### src/rtl/vote_pkg.sv
// Shared types and defaults for the three-requester vote round controller.
package vote_pkg;

  localparam int unsigned NUM_VOTERS  = 3;
  localparam int unsigned DEF_TIMEOUT = 16;
  localparam int unsigned DEF_CNT_W   = 8;
  localparam int unsigned TIMER_W     = 8;

  typedef enum logic [1:0] {
    IDLE,
    COLLECT,
    EVAL,
    HOLD
  } state_e;

endpackage

### src/rtl/my_module.sv
// Decision datapath: majority of the three input votes, purely combinational.
module my_module (
  input  logic i0,
  input  logic i1,
  input  logic i2,
  output logic b
);

  assign b = (i0 & i1) | (i0 & i2) | (i1 & i2);

endmodule

### src/rtl/vote_round_controller.sv
// Collects one vote per requester, evaluates my_module once, and holds the
// decision until downstream accepts it. A watchdog closes silent rounds.
module vote_round_controller
  import vote_pkg::*;
#(
  parameter int unsigned TIMEOUT = DEF_TIMEOUT,
  parameter int unsigned CNT_W   = DEF_CNT_W
) (
  input  logic                  clk,
  input  logic                  rst_n,
  input  logic                  start,
  input  logic [NUM_VOTERS-1:0] vote_valid,
  input  logic [NUM_VOTERS-1:0] vote_value,
  output logic [NUM_VOTERS-1:0] vote_ack,
  output logic                  busy,
  output logic                  dec_valid,
  input  logic                  dec_ready,
  output logic                  dec_value,
  output logic                  dec_timeout,
  output logic [CNT_W-1:0]      dec_count
);

  localparam logic [TIMER_W-1:0] TIMER_LAST = TIMER_W'(TIMEOUT - 1);

  state_e                  state_q, state_d;
  logic [NUM_VOTERS-1:0]   votes_q, votes_d;
  logic [NUM_VOTERS-1:0]   got_q, got_d;
  logic [TIMER_W-1:0]      timer_q, timer_d;
  logic                    dec_valid_q, dec_valid_d;
  logic                    dec_value_q, dec_value_d;
  logic                    dec_timeout_q, dec_timeout_d;
  logic [CNT_W-1:0]        cnt_q, cnt_d;
  logic [NUM_VOTERS-1:0]   ack;
  logic                    eval_b;

  my_module u_decide (
    .i0 (votes_q[0]),
    .i1 (votes_q[1]),
    .i2 (votes_q[2]),
    .b  (eval_b)
  );

  always_comb begin
    state_d       = state_q;
    votes_d       = votes_q;
    got_d         = got_q;
    timer_d       = timer_q;
    dec_valid_d   = dec_valid_q;
    dec_value_d   = dec_value_q;
    dec_timeout_d = dec_timeout_q;
    cnt_d         = cnt_q;
    ack           = '0;

    unique case (state_q)
      IDLE: begin
        votes_d       = '0;
        got_d         = '0;
        timer_d       = '0;
        dec_timeout_d = 1'b0;
        if (start) begin
          state_d = COLLECT;
        end
      end
      COLLECT: begin
        ack     = vote_valid & ~got_q;
        votes_d = (votes_q & ~ack) | (vote_value & ack);
        got_d   = got_q | ack;
        timer_d = timer_q + TIMER_W'(1);
        // A completing vote wins over the watchdog in the expiry cycle.
        if (got_d == '1) begin
          state_d = EVAL;
        end else if (timer_q == TIMER_LAST) begin
          state_d       = EVAL;
          dec_timeout_d = 1'b1;
        end
      end
      EVAL: begin
        dec_value_d = eval_b;
        dec_valid_d = 1'b1;
        state_d     = HOLD;
      end
      HOLD: begin
        if (dec_valid_q && dec_ready) begin
          dec_valid_d = 1'b0;
          cnt_d       = cnt_q + CNT_W'(1);
          state_d     = IDLE;
        end
      end
      default: state_d = IDLE;
    endcase
  end

  always_ff @(posedge clk or negedge rst_n) begin
    if (!rst_n) begin
      state_q       <= IDLE;
      votes_q       <= '0;
      got_q         <= '0;
      timer_q       <= '0;
      dec_valid_q   <= 1'b0;
      dec_value_q   <= 1'b0;
      dec_timeout_q <= 1'b0;
      cnt_q         <= '0;
    end else begin
      state_q       <= state_d;
      votes_q       <= votes_d;
      got_q         <= got_d;
      timer_q       <= timer_d;
      dec_valid_q   <= dec_valid_d;
      dec_value_q   <= dec_value_d;
      dec_timeout_q <= dec_timeout_d;
      cnt_q         <= cnt_d;
    end
  end

  assign vote_ack    = ack;
  assign busy        = (state_q != IDLE);
  assign dec_valid   = dec_valid_q;
  assign dec_value   = dec_value_q;
  assign dec_timeout = dec_timeout_q;
  assign dec_count   = cnt_q;

endmodule

### config.mk
export PLATFORM = asap7
export DESIGN_NAME = vote_round_controller
export DESIGN_NICKNAME = d
export VERILOG_FILES = /design/src/rtl/vote_pkg.sv /design/src/rtl/my_module.sv /design/src/rtl/vote_round_controller.sv
export SDC_FILE = /design/constraint.sdc
export NUM_CORES = 1
export LEC_CHECK = 0
export BUFFER_PORTS_ARGS = -buffer_cell BUFx2_ASAP7_75t_R
export CELL_PAD_IN_SITES_DETAIL_PLACEMENT = 0
export CELL_PAD_IN_SITES_GLOBAL_PLACEMENT = 1
export CORE_ASPECT_RATIO = 0.7
export CORE_MARGIN = 1
export CORE_UTILIZATION = 25
export CORNER = WC
export DETAILED_ROUTE_END_ITERATION = 10
export GPL_ROUTABILITY_DRIVEN = 0
export HOLD_SLACK_MARGIN = 6.0
export PLACE_DENSITY_LB_ADDON = 0.1
export SLEW_MARGIN = 20
export SYNTH_ARGS = -nofsm -noshare
export SYNTH_HDL_FRONTEND = slang
export SYNTH_HIERARCHICAL = 1
export SYNTH_MINIMUM_KEEP_SIZE = 0
export SYNTH_SLANG_ARGS = --single-unit
### constraint.sdc
# times in ps, capacitances in fF
create_clock -name clk -period 380 [get_ports clk]
set_clock_uncertainty 15 [all_clocks]
set_input_delay 76 -clock clk [delete_from_list [all_inputs] [get_ports clk]]
set_output_delay 76 -clock clk [all_outputs]
set_load 2 [all_outputs]
Word level (Yosys, flattened, before mapping)
Index checks and enable logic that the tools add are counted.
Word-level totals
  register bits: 27
  bits of input ports: 10
  output and inout bits: 15
  word-level logic and storage cells: 55
Operators by class
  add/sub/neg operators: 2
  equal/unequal tests: 10
  mux-type cells: 14
  bitwise gates (word level): 12
  reduce and logical (&&, ||, !) cells: 9
Operators by type and width (count)
  8-bit by 1-bit adder with 8-bit output (second input constant): 2
  8-bit case mux with 2 select lines: 1
  3-bit case mux with 2 select lines: 2
  3-bit bitwise AND: 3
  8-bit by 4-bit equality test with 1-bit output (second input constant): 1
  2-bit two-way mux: 4
  2-bit != test (second input constant): 4
  2-bit case mux with 4 select lines: 1
  3-bit inverter: 2
  3-bit bitwise OR: 2
  3-bit AND reduction: 2
  2-bit nonzero test: 3
  2-bit equality test (second input constant): 2
  1-bit case mux with 2 select lines: 2
  2-bit AND reduction: 2
  1-bit bitwise AND: 3
  3-bit equality test (second input constant): 1
  1-bit two-way mux: 3
  3-bit two-way mux: 1
  3-bit != test (second input constant): 1
  2-bit by 1-bit equality test with 1-bit output (second input constant): 1
  2-bit logical NOT: 1
  1-bit bitwise OR: 2
  1-bit logical AND: 1

Longest topological paths before layout
Gate-level depths: netlist of the first run.
  word-level depth: 6
  depth in mapped cells: 5
  depth with buffers taken out: 4

Modules after synthesis
The synthesis of the first run kept the hierarchy.
By module, submodules not included
  vote_round_controller: instances 1, cells each 142, area an instance 20.631 sq um, sequential area each 10.235 sq um
  my_module: instances 1, cells each 1, area an instance 0.131 sq um, sequential area each 0.000 sq um

Least setup slack after synthesis of the first run
No wires, ideal clock.
  kind: reg2reg
  start: reg timer_q[1]
  end: reg timer_q[7]
  library setup time: 34.5 ps
  data arrival time: 344.6 ps
  required time: 330.5 ps
  setup slack: -14.2 ps
  cell stages (with the launch flop): 5
  clock period less this slack: 394.2 ps
  cell sequence: DFFASRHQNx1 OR4x1 OR5x1 XOR2x2 AND2x2
On the way
  longest elaborated chain between the ends: 2
Ends and longest elaborated chain
  start, declared: line vote_round_controller.sv:28  | logic [TIMER_W-1:0] timer_q, timer_d;
  start signal, assigned: line vote_round_controller.sv:107  | timer_q <= timer_d;
  8-bit by 1-bit adder with 8-bit output: line vote_round_controller.sv:68  | timer_d = timer_q + TIMER_W'(1);
  8-bit case mux with 2 select lines: line vote_round_controller.sv:54  | unique case (state_q)
No other way between the ends.
A chain may end at the register's enable or synchronous reset.

Worst setup path after layout of the first run
  start: reg state_q[0]
  end: out vote_ack[1]
On the way
  longest elaborated chain between the ends: 2
Ends and longest elaborated chain
  start, declared: line vote_round_controller.sv:25  | state_e state_q, state_d;
  start signal, assigned: line vote_round_controller.sv:104  | state_q <= state_d;
  2-bit by 1-bit equality test with 1-bit output: line vote_round_controller.sv:54
  3-bit two-way mux: line vote_round_controller.sv:54
  end, declared: line vote_round_controller.sv:14  | output logic [NUM_VOTERS-1:0] vote_ack,
No other way between the ends.

==> impl_metrics.py, run 1 <==
metrics = {
    "outcome": {
        "status": "finished, violations left",
        "failed_checks": "setup timing",
    },
    "yosys": {
        "yosysTopAreaCell": "DFFASRHQNx1",
        "synthCells": 143,
        "syn_avg_cell_area_um2": 0.145,
        "ys_seq_elements": 27,
        "ys_seq_area_share_pct": 49.3,
        "netlist_area_um2": 20.8,
        "synth_area_leaders": "DFFASRHQNx1 49%, INVx1 5.7%, AO21x1 5.5%",
        "synth-main-ff-cell": "DFFASRHQNx1",
        "synth_compound_area_share_pct": 16.4,
        "synth-simple-area-share_pct": 19.9,
        "synthAdderAreaFrac_pct": 0.632,
        "ys_async_sr_fraction_pct": 100,
        "synth.distinct_cells": 27,
        "synth_warnings": 33,
        "synth_top_area_share_pct": 49.3,
        "synth-xor-area-share_pct": 6.39,
        "synth_comb_area_leader": "simple AND/OR/NAND/NOR gates",
    },
    "finish": {
        "drive_above_1_share_pct": 35.6,
        "utilization_pct": 35.5,
        "layout.nets": 236,
        "diodes": 0,
        "synthToLayoutAreaGrowth_pct": 35.3,
        "final_cells": 279,
    },
    "place": {
        "dpl_worst_slack_ps": 7.54,
        "placed_cells": 260,
        "hpwl_um": 344,
        "io_buffer_count": 24,
    },
    "hold_path": {
        "min_path_type": "input port to async pin",
    },
    "timing": {
        "setup_slack_ps": -40.8,
        "hold_viol_final": 0,
        "setup_violations": 8,
        "tns_ps": -169,
        "max_freq_mhz": 2380,
        "relSlewSlack_pct": 40.0,
        "worst_pin_slew_ps": 192,
        "min_period_ps": 421,
        "period_share_pct": 111,
        "rsz0062_at_grt": "true",
        "drv_slew": 0,
    },
    "detailed_routing": {
        "post-route-drc-count": 0,
        "routed-wl-m4_um": 40,
        "route.m3.wl_um": 184,
        "detail_route.vias_per_cell": 5.81,
        "highest_layer": "M5",
        "wl_m2_um": 218,
        "wl_um": 456,
        "ant_nets": 0,
        "first_iter_violations": 16,
        "firstDrtPassIters": 2,
        "routed-via-count": 1622,
        "drt-wirelength-per-cell_um": 1.63,
    },
    "clock_network": {
        "cts_tree": "done",
        "clk_latency_ps": 79,
        "cts_max_level": 1,
        "clock-sinks": 27,
        "clock_path_buffers": 2,
        "path_clk_slew_ps": 44,
        "cts_root_buf": "BUFx4",
        "cts_buffers": 3,
    },
    "worst_setup_path": {
        "cp-startpoint": "state_q[0]$_DFFE_PN0P_",
        "cp-end-kind": "output pin",
        "r2r_setup_slack_ps": -20,
        "crit_type": "register to output pin",
        "rr_startpoint": "state_q[0]$_DFFE_PN0P_",
        "start_kind": "register",
        "r2r-end": "dec_count[7]$_DFFE_PN0P_",
        "r2r_cells": 5,
        "crit_arrival_ps": 330,
        "path_max_fanout": 4,
        "required_ps": 289,
    },
    "global_route": {
        "grt_usage_pct": 4.70,
        "grt_pass1_vias": 1469,
        "grt_overflow": 0,
        "grt_pass1_wl_um": 723,
        "grt_max_degree": 28,
    },
    "power": {
        "intPower_uw": 212,
        "power_density_nw_per_um2": 12300,
        "cellLeakagePower_nw": 265,
        "power_frac_clock_pct": 9.5,
        "seqPwrFrac_pct": 33.8,
        "p_total_uw": 347,
        "switchingPower_uw": 135,
        "peakVddDrop_v": 0.00322,
        "switching_share_pct": 38.8,
        "power_frac_comb_pct": 56.7,
    },
    "run": {
        "cap_violations": 0,
    },
    "die": {
        "die_w_um": 12.9,
        "row_count": 27,
        "die_y_um": 9.62,
        "initial_core_util_pct": 26.2,
        "die_area_um2": 124,
        "core_area_um2": 79.1,
        "num_io_pins": 25,
    },
}
==> critical path, cell delays in order (launching register included) <==
cell and delay, ps:
DFFASRHQNx1 110, INVx1 31, AND2x4 35, AND3x1 43, BUFx3 33
==> how the worst max path moves through the flow <==
stage,endpoint,slack (ps),depth (start not counted)
finish,vote_ack[1],-41,4
global route,vote_ack[2],-52,4
CTS,vote_ack[2],-42,4
detailed placement,dec_count[7]$_DFFE_PN0P_,8,4
global placement,dec_count[7]$_DFFE_PN0P_,7,4
floorplan,dec_count[7]$_DFFE_PN0P_,-7,4
==> power groups by stage <==
stage,clock (mW),sequential [mW],combinational (mW)
floorplan,0,0.123,0.116
global placement,0,0.121,0.168
detailed placement,0,0.121,0.168
CTS,0.0343,0.118,0.192
global route,0.0359,0.119,0.208
finish,0.0328,0.117,0.197
==> stage by stage <==
| step | cell area (um^2) | hold WS [ps] |
|---|---|---|
| finish | 28.1 | 10.2 |
| global route | 28.1 | 10.2 |
| CTS | 27.8 | 11.6 |
| detailed placement | 26.1 | 87.7 |
| global placement | 26.1 | 85.9 |
| floorplan | 21.9 | 32.8 |
==> cell usage after synthesis (2+ instances only) <==
cell type    number
OR5x1             5
XNOR2x1           3
AND4x1            3
OAI21x1           7
BUFx2             2
OR3x1             3
AOI21x1           4
AND2x2            9
NAND2x1           6
NOR2x1            3
AO21x1           13
INVx1            27
OR4x1             6
XNOR2x2           3
XOR2x2            2
AO22x1            2
BUFx3             2
DFFASRHQNx1      27
AND3x1            8
==> timing repair <==
item,CTS,global route
endpoints found under the hold margin,3,0
setup buffers,8,4
gates resized for setup,16,2
setup endpoints to repair,4,13
hold buffers,3,0
pin swaps,3,5
==> cell families (layout without fill, tap and decap cells) <==
family,after synthesis,count (layout)
AOI/OAI and AO/OA,31,31
xor gates and xnor gates,8,8
adders and majority gates,1,1
buffers and inverters,31,87
DFF,27,27
other,1,27
and+or+nand+nor,44,44
==> final cells by class <==
| type | instances | area [um^2] |
|---|---|---|
| clock buffers | 4 | 0.379 |
| fillers | 398 | 51.0 |
| inverters | 27 | 1.18 |
| multi-input cells | 84 | 9.10 |
| flip-flops and latches | 27 | 10.2 |
| well taps | 54 | 1.57 |
| tie cells | 27 | 1.18 |
| repair buffers | 56 | 4.43 |
==> per-layer routing <==
layer	GRT usage, %	vias to the layer above
M6	0	0
M4	1.80	11
M1	-	615
M3	7.62	99
M7	0	-
M2	12.4	897
M5	1.35	0
==> sequential cells by signal (all words and copies together), names as in the netlist <==
| signal | count |
|---|---|
| votes_q | 3 |
| state_q | 2 |
| dec_value | 1 |
| dec_count | 8 |
| dec_valid | 1 |
| dec_timeout | 1 |
| timer_q | 8 |
| got_q | 3 |
==> cells in the final DEF (no fill, tap or decap), drive strengths merged <==
master,Yosys,layout
OA22,1,1
OR4,6,6
OR5,5,5
OR3,3,3
BUF,4,60
XOR2,2,2
OA21,1,1
TIEHI,1,27
AND2,9,9
OAI22,1,1
DFFASRHQN,27,27
AOI21,4,4
XNOR2,6,6
AO22,2,2
AO21,13,13
NOR2,3,3
AND4,3,3
AO221,1,1
NAND2,6,6
OR2,1,1
AO222,1,1
INV,27,27
AND3,8,8
MAJ,1,1
OAI21,7,7
Power figures use the tool's default switching activity.
==> inputs of run 2 (changes only) <==
- BUFFER_PORTS_ARGS: -buffer_cell BUFx2_ASAP7_75t_R -> -buffer_cell BUFx4_ASAP7_75t_R
- SYNTH_HIERARCHICAL: 1 -> default
- SYNTH_MINIMUM_KEEP_SIZE: 0 -> default
==> impl_metrics.py, run 2 <==
metrics = {
    "outcome": {
        "status": "finished, violations left",
        "failed_checks": "setup timing",
    },
    "finish": {
        "layout_common_cells": "27 x DFFASRHQNx1, 27 x TIEHIx1, 24 x BUFx2",
        "layout.nets": 229,
        "drive_above_1_share_pct": 39.0,
        "diodes": 0,
        "synthToLayoutAreaGrowth_pct": 42.0,
        "utilization_pct": 36.9,
    },
    "timing": {
        "rsz0062_at_grt": "true",
        "period_share_pct": 111,
        "min_period_ps": 421,
        "setup_slack_ps": -40.7,
        "tns_ps": -190,
        "worst_pin_slew_ps": 98.8,
        "hold_slack_ps": 14.7,
        "drv_slew": 0,
        "relSlewSlack_pct": 69.1,
        "max_freq_mhz": 2380,
        "setup_violations": 11,
        "hold_viol_final": 0,
    },
    "clock_network": {
        "clk_latency_ps": 78,
        "cts_tree": "done",
        "clock-sinks": 27,
        "cts_max_level": 1,
        "cts_buffers": 3,
        "clock_path_buffers": 2,
        "path_clk_slew_ps": 41,
        "cts_root_buf": "BUFx4",
    },
    "place": {
        "io_buffer_count": 24,
        "hpwl_um": 312,
        "dpl_worst_slack_ps": -8.49,
    },
    "die": {
        "row_count": 27,
        "core_area_um2": 78.3,
        "die_y_um": 9.54,
        "num_io_pins": 25,
        "initial_core_util_pct": 25.9,
        "die_w_um": 12.8,
        "die_area_um2": 122,
    },
    "yosys": {
        "synth_area_leaders": "DFFASRHQNx1 50%, AO21x1 6.0%, AND3x1 5.2%",
        "ys_async_sr_fraction_pct": 100,
        "yosysTopAreaCell": "DFFASRHQNx1",
        "synthCells": 138,
        "syn_avg_cell_area_um2": 0.147,
        "synth.distinct_cells": 26,
        "ys_seq_elements": 27,
        "ys_seq_area_share_pct": 50.4,
        "post-synth-top-count-cell": "DFFASRHQNx1",
        "netlist_area_um2": 20.3,
        "synth_commonest_cells": "27 x DFFASRHQNx1, 23 x INVx1, 14 x AO21x1, 12 x AND3x1",
        "synth-main-ff-cell": "DFFASRHQNx1",
        "synth_top_area_share_pct": 50.4,
        "synth_warnings": 1,
    },
    "global_route": {
        "top_usage_layer": "M2",
        "grt_pass1_wl_um": 653,
        "grt_max_degree": 28,
        "use_m4_pct": 1.60,
        "use_m3_pct": 7.35,
        "use_m2_pct": 10.8,
        "grt_overflow": 0,
        "grt_usage_pct": 4.30,
        "grt_pass1_vias": 1355,
    },
    "power": {
        "power_density_nw_per_um2": 12500,
        "peakVddDrop_v": 0.00469,
        "cellLeakagePower_nw": 307,
        "p_total_uw": 360,
    },
    "detailed_routing": {
        "first_iter_violations": 19,
        "drt-wirelength-per-cell_um": 1.53,
        "ant_nets": 0,
        "wl_um": 415,
        "post-route-drc-count": 0,
        "firstDrtPassIters": 3,
        "detail_route.vias_per_cell": 5.42,
        "routed-via-count": 1473,
    },
    "worst_setup_path": {
        "cp-end-kind": "output pin",
        "start_kind": "register",
        "crit_arrival_ps": 330,
        "required_ps": 289,
        "path_max_fanout": 4,
        "crit_type": "register to output pin",
    },
    "run": {
        "cap_violations": 0,
    },
    "hold_path": {
        "min_path_type": "input port to async pin",
    },
}
-- run 2: cell count changes in the layout (fill, tap and decap cells not counted), moves of 4 or more --
cell / delta
BUFx3: -4
BUFx4: +20
INVx1: -6
BUFx6f: +4
OR3x1: +4
BUFx2: -21
-- run 2: kinds of logic (layout without fill, tap and decap cells) --
logic type | after synthesis | after routing | share of synthesized area (%)
AO/OA/AOI/OAI | 30 | 30 | 15.6
XOR/XNOR | 8 | 8 | 6.53
adder cells (fa/ha/maj) | 1 | 1 | 0.646
buffers and inverters | 29 | 83 | 7.53
flip-flops | 27 | 27 | 50.4
other | 1 | 27 | 0.215
AND/OR/NAND/NOR | 42 | 42 | 19.2
-- run 2: worst max-delay path: stages, from the launching register on --
cell and delay [ps]:
DFFASRHQNx1 106, BUFx6f 37, INVx3 11, AND2x4 31, AND3x4 42, BUFx6f 25
-- run 2: per-stage QoR --
stage	cell area, um^2	cells
4_1_cts	27.8	266
2_1_floorplan	21.5	164
5_1_grt	28.9	272
6_report	28.9	272
3_5_place_dp	26.4	255
3_3_place_gp	26.4	255
-- run 2: cell type report --
class | instances | area, um^2
flip-flops and latches | 27 | 10.2
repair buffers | 56 | 5.44
well taps | 54 | 1.57
inverters | 23 | 1.08
multi-input cells | 81 | 8.98
clock buffers | 4 | 0.379
fillers | 396 | 49.5
tie cells | 27 | 1.18
-- run 2: worst paths after layout --
check                                       start                       end  slack [ps]  cells after the start
max                        state_q[0]$_DFFE_PN0P_               vote_ack[1]         -41                      5
max reg2reg                state_q[0]$_DFFE_PN0P_  dec_count[5]$_DFFE_PN0P_          -9                      4
min reg2reg                 dec_value$_DFFE_PN0P_     dec_value$_DFFE_PN0P_          68                      1
max in group asynchronous                   rst_n    votes_q[1]$_DFFE_PN0P_         304                      2
min                                         rst_n    timer_q[7]$_DFFE_PN0P_          15                      2
min in group clk                    vote_value[0]    votes_q[0]$_DFFE_PN0P_          20                      2
-- run 2: metal layers --
| metal | part of all wire (%) | wire length [um] | up-vias |
|---|---|---|---|
| M5 | 4.6 | 19 | 0 |
| M1 | - | - | 584 |
| M2 | 48 | 200 | 817 |
| M6 | 0 | 0 | 0 |
| M3 | 42 | 174 | 52 |
| M7 | 0 | 0 | - |
| M4 | 4.8 | 20 | 20 |
-- run 2: repair_timing --
| action | in CTS | in global routing |
|---|---|---|
| pin swaps | 7 | 8 |
| hold buffers | 1 | 0 |
| resized for setup | 18 | 15 |
| setup buffers | 6 | 7 |
| endpoints found under the hold margin | 27 | 0 |
| setup endpoints to repair | 10 | 13 |
-- run 2: power breakdown --
group / internal, mW / switching [mW]
clock: 0.0132 / 0.0190
sequential: 0.101 / 0.0217
combinational: 0.114 / 0.0909
